$ cat src/rtl/store_buffer_if.sv
// rtl/store_buffer_if.sv - store, load-forward and memory write port bundle for store_buffer
interface store_buffer_if #(
  parameter int DEPTH = 4
) ();
  localparam int CW = $clog2(DEPTH + 1);

  logic          st_valid;
  logic          st_ready;
  logic [1:0]    st_type;
  logic [31:0]   st_addr;
  logic [31:0]   st_data;
  logic          ld_valid;
  logic [31:0]   ld_addr;
  logic          ld_hit;
  logic [31:0]   ld_fwd_data;
  logic          ld_stall;
  logic [1:0]    mem_write;
  logic [31:0]   mem_addr;
  logic [31:0]   mem_wdata;
  logic          empty;
  logic [CW-1:0] count;

  modport master (
    output st_valid, st_type, st_addr, st_data, ld_valid, ld_addr,
    input  st_ready, ld_hit, ld_fwd_data, ld_stall,
    input  mem_write, mem_addr, mem_wdata, empty, count
  );

  modport slave (
    input  st_valid, st_type, st_addr, st_data, ld_valid, ld_addr,
    output st_ready, ld_hit, ld_fwd_data, ld_stall,
    output mem_write, mem_addr, mem_wdata, empty, count
  );
endinterface

$ cat src/rtl/store_buffer.sv
// rtl/store_buffer.sv - in-order store FIFO with load forwarding and load-priority draining
module store_buffer #(
  parameter int DEPTH = 4,
  parameter int AW    = 8
) (
  input  logic          clk,
  input  logic          rst,
  store_buffer_if.slave bus
);
  localparam int PW = $clog2(DEPTH);
  localparam int CW = $clog2(DEPTH + 1);

  typedef struct packed {
    logic [1:0]  typ;
    logic [31:0] addr;
    logic [31:0] data;
  } entry_t;

  entry_t        ent_q [DEPTH];
  entry_t        ent_d [DEPTH];
  logic [PW-1:0] head_q, head_d;
  logic [PW-1:0] tail_q, tail_d;
  logic [CW-1:0] count_q, count_d;

  logic          full;
  logic          is_empty;
  logic          push;
  logic          pop;
  logic          match_any;
  logic [PW-1:0] match_idx;
  logic [PW-1:0] idx;
  logic          unused_ld_addr_bits;

  assign unused_ld_addr_bits = ^{bus.ld_addr[31:AW], bus.ld_addr[1:0]};

  assign full     = (count_q == CW'(DEPTH));
  assign is_empty = (count_q == '0);
  assign push     = bus.st_valid && !full && (bus.st_type != 2'b00);

  // Walk oldest to youngest so the last hit left standing is the youngest match.
  always_comb begin
    match_any = 1'b0;
    match_idx = '0;
    idx       = '0;
    for (int k = 0; k < DEPTH; k++) begin
      idx = head_q + PW'(k);
      if ((CW'(k) < count_q) &&
          (ent_q[idx].addr[AW-1:2] == bus.ld_addr[AW-1:2])) begin
        match_any = 1'b1;
        match_idx = idx;
      end
    end
  end

  always_comb begin
    bus.ld_hit      = 1'b0;
    bus.ld_stall    = 1'b0;
    bus.ld_fwd_data = '0;
    if (bus.ld_valid && match_any) begin
      if (ent_q[match_idx].typ == 2'b01) begin
        bus.ld_hit      = 1'b1;
        bus.ld_fwd_data = ent_q[match_idx].data;
      end else begin
        bus.ld_stall = 1'b1;
      end
    end
  end

  // A stalled load cannot use the port, so the buffer drains through it to break the wait.
  assign pop = !is_empty && (!bus.ld_valid || bus.ld_stall);

  always_comb begin
    bus.mem_write = 2'b00;
    bus.mem_addr  = '0;
    bus.mem_wdata = '0;
    if (pop) begin
      bus.mem_write = ent_q[head_q].typ;
      bus.mem_addr  = ent_q[head_q].addr;
      bus.mem_wdata = ent_q[head_q].data;
    end
  end

  always_comb begin
    ent_d   = ent_q;
    head_d  = head_q;
    tail_d  = tail_q;
    count_d = count_q;
    if (push) begin
      ent_d[tail_q] = '{typ: bus.st_type, addr: bus.st_addr, data: bus.st_data};
      tail_d        = tail_q + 1'b1;
    end
    if (pop) begin
      head_d = head_q + 1'b1;
    end
    case ({push, pop})
      2'b10:   count_d = count_q + 1'b1;
      2'b01:   count_d = count_q - 1'b1;
      default: count_d = count_q;
    endcase
  end

  always_ff @(posedge clk or negedge rst) begin
    if (!rst) begin
      head_q  <= '0;
      tail_q  <= '0;
      count_q <= '0;
      for (int i = 0; i < DEPTH; i++) begin
        ent_q[i] <= '0;
      end
    end else begin
      head_q  <= head_d;
      tail_q  <= tail_d;
      count_q <= count_d;
      ent_q   <= ent_d;
    end
  end

  assign bus.st_ready = !full;
  assign bus.empty    = is_empty;
  assign bus.count    = count_q;
endmodule

$ cat src/flat_wrapper.sv
// flat-port wrapper written by rule: the top's interface ports become plain ports
module store_buffer_flat 
#(
  parameter int DEPTH = 4,
  parameter int AW    = 8
)
  (clk, rst, bus_st_valid, bus_st_type, bus_st_addr, bus_st_data, bus_ld_valid, bus_ld_addr, bus_st_ready, bus_ld_hit, bus_ld_fwd_data, bus_ld_stall, bus_mem_write, bus_mem_addr, bus_mem_wdata, bus_empty, bus_count);
  store_buffer_if #(.DEPTH(DEPTH)) bus_i ();
  input  logic clk;
  input  logic rst;
  input wire logic [$bits(bus_i.st_valid)-1:0] bus_st_valid;
  input wire logic [$bits(bus_i.st_type)-1:0] bus_st_type;
  input wire logic [$bits(bus_i.st_addr)-1:0] bus_st_addr;
  input wire logic [$bits(bus_i.st_data)-1:0] bus_st_data;
  input wire logic [$bits(bus_i.ld_valid)-1:0] bus_ld_valid;
  input wire logic [$bits(bus_i.ld_addr)-1:0] bus_ld_addr;
  output wire logic [$bits(bus_i.st_ready)-1:0] bus_st_ready;
  output wire logic [$bits(bus_i.ld_hit)-1:0] bus_ld_hit;
  output wire logic [$bits(bus_i.ld_fwd_data)-1:0] bus_ld_fwd_data;
  output wire logic [$bits(bus_i.ld_stall)-1:0] bus_ld_stall;
  output wire logic [$bits(bus_i.mem_write)-1:0] bus_mem_write;
  output wire logic [$bits(bus_i.mem_addr)-1:0] bus_mem_addr;
  output wire logic [$bits(bus_i.mem_wdata)-1:0] bus_mem_wdata;
  output wire logic [$bits(bus_i.empty)-1:0] bus_empty;
  output wire logic [$bits(bus_i.count)-1:0] bus_count;
  assign bus_i.st_valid = bus_st_valid;
  assign bus_i.st_type = bus_st_type;
  assign bus_i.st_addr = bus_st_addr;
  assign bus_i.st_data = bus_st_data;
  assign bus_i.ld_valid = bus_ld_valid;
  assign bus_i.ld_addr = bus_ld_addr;
  assign bus_st_ready = bus_i.st_ready;
  assign bus_ld_hit = bus_i.ld_hit;
  assign bus_ld_fwd_data = bus_i.ld_fwd_data;
  assign bus_ld_stall = bus_i.ld_stall;
  assign bus_mem_write = bus_i.mem_write;
  assign bus_mem_addr = bus_i.mem_addr;
  assign bus_mem_wdata = bus_i.mem_wdata;
  assign bus_empty = bus_i.empty;
  assign bus_count = bus_i.count;
  store_buffer #(.DEPTH(DEPTH), .AW(AW)) u_core (.clk(clk), .rst(rst), .bus(bus_i));
endmodule
$ cat config.mk
export PLATFORM = asap7
export DESIGN_NAME = store_buffer_flat
export DESIGN_NICKNAME = d
export VERILOG_FILES = /design/src/rtl/store_buffer_if.sv /design/src/rtl/store_buffer.sv /design/src/flat_wrapper.sv
export SDC_FILE = /design/constraint.sdc
export NUM_CORES = 1
export LEC_CHECK = 0
export BUFFER_PORTS_ARGS = -buffer_cell BUFx2_ASAP7_75t_R
export CORE_UTILIZATION = 26
export CORNER = TC
export DETAILED_ROUTE_END_ITERATION = 10
export GPL_TIMING_DRIVEN = 0
export PLACE_DENSITY_LB_ADDON = 0.12
export SYNTH_ARGS = -nofsm -noshare
export SYNTH_HDL_FRONTEND = slang
export SYNTH_SLANG_ARGS = --single-unit
$ cat constraint.sdc
# times in ps, capacitances in fF
create_clock -name clk -period 2310 [get_ports clk]
set_clock_uncertainty 15 [all_clocks]
set_input_delay 577.5 -clock clk [delete_from_list [all_inputs] [get_ports clk]]
set_output_delay 577.5 -clock clk [all_outputs]
set_load 0.5 [all_outputs]
==> results.cfg <==
[hold_path]
hold_class = flop to flop
min_from = u_core.ent_q[69]
hold_end = u_core.ent_q[69]
hold_depth = 2

[clock_tree]
clockRootBuffer = BUFx8
worstSkewPairLatency_ps = 91
cts_tree = done
path_clk_slew_ps = 15
numCtsBuffers = 19
cts_sinks = 271
htree_levels = 1
ctsHoldBuffers = 0
cts_resized = 0
cts_buffer_depth = 3
cts_setup_buffers = 0

[power]
totalPowerFinal_uw = 927
powerDensity_mw_per_mm2 = 3270
ir_drop_mv = 0.770
p_leak_nw = 196

[global_route]
grt_max_degree = 85
grt_pass1_wl_um = 11300
grt_pass1_vias = 16900
groute.usage.overall_pct = 8.78
grt-ovfl-total = 0

[critical_path]
worst_ep_required_time_ps = 1718
startpoint_type = input port
r2r_slack_ps = 1730
crit_type = input port to primary output
arrival_ps = 1068
r2r_end = u_core.head_q[1]
crit_fanout = 10
rr_worst_depth = 14
r2r_start = u_core.head_q[0]
endpoint_kind = primary output

[timing]
max_slew_margin_pct = 29.3
final.setup.tns_ps = 0
hold_viol = 0
fin_crit_ps = 1661
hold_ws_ps = 57.8
fin_ws_ps = 649
setup_viol = 0
fin_crit_sh_pct = 71.9
max_freq_ghz = 0.602
finalMaxSlewViolations = 0
worstMarginPinSlew_ps = 226
rsz0062_at_grt = false

[finish]
diodes = 0
layout-drive-gt1-share_pct = 34.1
fin_nets = 2376
syn2layout_area_growth_pct = 17.0
final_area_um2 = 283
final_cells = 2563
final_util_pct = 30.8

[floorplanning]
rows = 112
boundaryPins = 207
die_y_um = 32.5
dieArea_mm2 = 0.00106
die-width_um = 32.5
start_util_pct = 26.3
core_region_area_um2 = 921

[synth]
yosysWarnings = 1
synth_seq_area_share_pct = 42.4
synth_area_leaders = DFFASRHQNx1, OA211x2, AO21x1
syn_avg_cell_area_um2 = 0.134
synthesis.area_um2 = 242
ys_types = 38
ys_ff_latch = 271
yosysTopAreaCell = DFFASRHQNx1
syn_inst = 1804
yosysTopAreaCellShare_pct = 42.4

[detailed_routing]
drt_iter0_drc = 380
viasPerCell = 7.51
dr_total_vias = 19200
wire_per_inst_um = 3.14
m2Wirelength_um = 3400
drc = 0
dr_wl_m4_um = 573
drt_first_pass_iters = 4
drt.antenna.violating_nets = 0
wl_um = 8040
wl_m3_um = 3800

[placed_design]
dp_slack_ps = 648
portBuffers = 176
placed_area_um2 = 276
dp.cells = 2534
dp_hpwl_um = 5710
gp_congestion = 0.588

[outcome]
outcome = finished clean

[flow_run]
maxCapViolCount = 0
per-layer routing:
metal	up-vias	part of all wire, %	track usage [%]
M3	1077	47	17.4
M4	177	7.1	1.80
M5	0	3.4	2.01
M2	11200	42	21.6
M1	6752	-	-
M6	0	0	0
M7	-	0	0
critical path, stage by stage:
cell and delay, ps:
BUFx2 24, NOR2x1 12, OA211x2 36, AO21x1 27
AO221x1 32, OR5x1 53, OA31x2 35, OA22x2 27
OR2x2 31, AO221x1 45, NAND3x1 27, OA21x2 36
BUFx12f 27, BUFx12f 22, OA21x2 27, BUFx2 20
state kept, by name, summed over array words and instances, names as in the netlist:
| signal | cells |
|---|---|
| u_core.bus.count | 3 |
| u_core.head_q | 2 |
| u_core.tail_q | 2 |
| u_core.ent_q | 264 |
synthesized netlist by cell type, drive strengths merged:
cell type,number
TIEHI,1
XOR2,3
OAI22,1
NOR3,3
OR3,16
OR5,1
OR4,5
OA211,216
NOR2,234
AO221,5
AOI211,5
NAND2,214
AND4,2
AO22,3
AND2,58
AOI221,2
AOI22,3
AOI21,6
OAI21,17
DFFASRHQN,271
AND5,1
OR2,6
OA21,117
OA22,2
AO21,279
OA31,2
AO32,1
NAND3,2
INV,151
XNOR2,12
AND3,11
BUF,150
AO211,4
cell type report:
cell class              count  area, um2
inverters                 151       6.63
flip-flops and latches    271        103
clock buffers              27       6.58
fillers                  4494        638
clock inverters             2      0.262
plain buffers             150       12.4
multi-input cells        1231        120
well taps                 281       8.19
tie cells                 271       11.9
repair buffers            179       14.2
worst max path at each step:
stage | start | to | slack, ps | cells past startpoint
6_report | bus_ld_addr[4] | bus_mem_addr[30] | 649 | 16
5_1_grt | bus_ld_addr[4] | bus_mem_addr[9] | 631 | 15
4_1_cts | bus_ld_addr[4] | bus_mem_addr[9] | 647 | 15
3_5_place_dp | bus_ld_addr[4] | bus_mem_addr[9] | 648 | 15
3_3_place_gp | bus_ld_addr[4] | bus_mem_addr[9] | 648 | 15
2_1_floorplan | bus_ld_addr[4] | bus_mem_addr[22] | 748 | 14
logic make-up after synthesis:
group,count (synthesis),synth area share (%)
AO/OA/AOI/OAI,663,28.5
AND/OR/NAND/NOR,553,20.2
buffers and inverters,301,7.88
flip-flops,271,42.4
XOR/XNOR,15,0.993
other,1,0.0181
cell usage in the layout, fill, tap and decap left out, drive strengths merged:
cell	n
NOR2	234
AND4	2
INV	153
AO32	1
AO22	3
AOI22	3
OA21	117
AOI211	5
AO21	279
OA22	2
NAND2	214
AND3	11
OA31	2
DFFASRHQN	271
NAND3	2
AND2	58
OR5	1
AOI221	2
OR3	16
AO211	4
BUF	356
OAI22	1
NOR3	3
AO221	5
OAI21	17
TIEHI	271
OR4	5
XOR2	3
AOI21	6
AND5	1
OR2	6
XNOR2	12
OA211	216
power breakdown:
part	total [mW]	switching [mW]	internal (mW)	leakage, nW
combinational	0.514	0.252	0.261	139
sequential	0.300	0.0633	0.237	46.5
clock	0.113	0.0533	0.0593	10.4
Note: power is estimated with default switching activity, not from simulation.
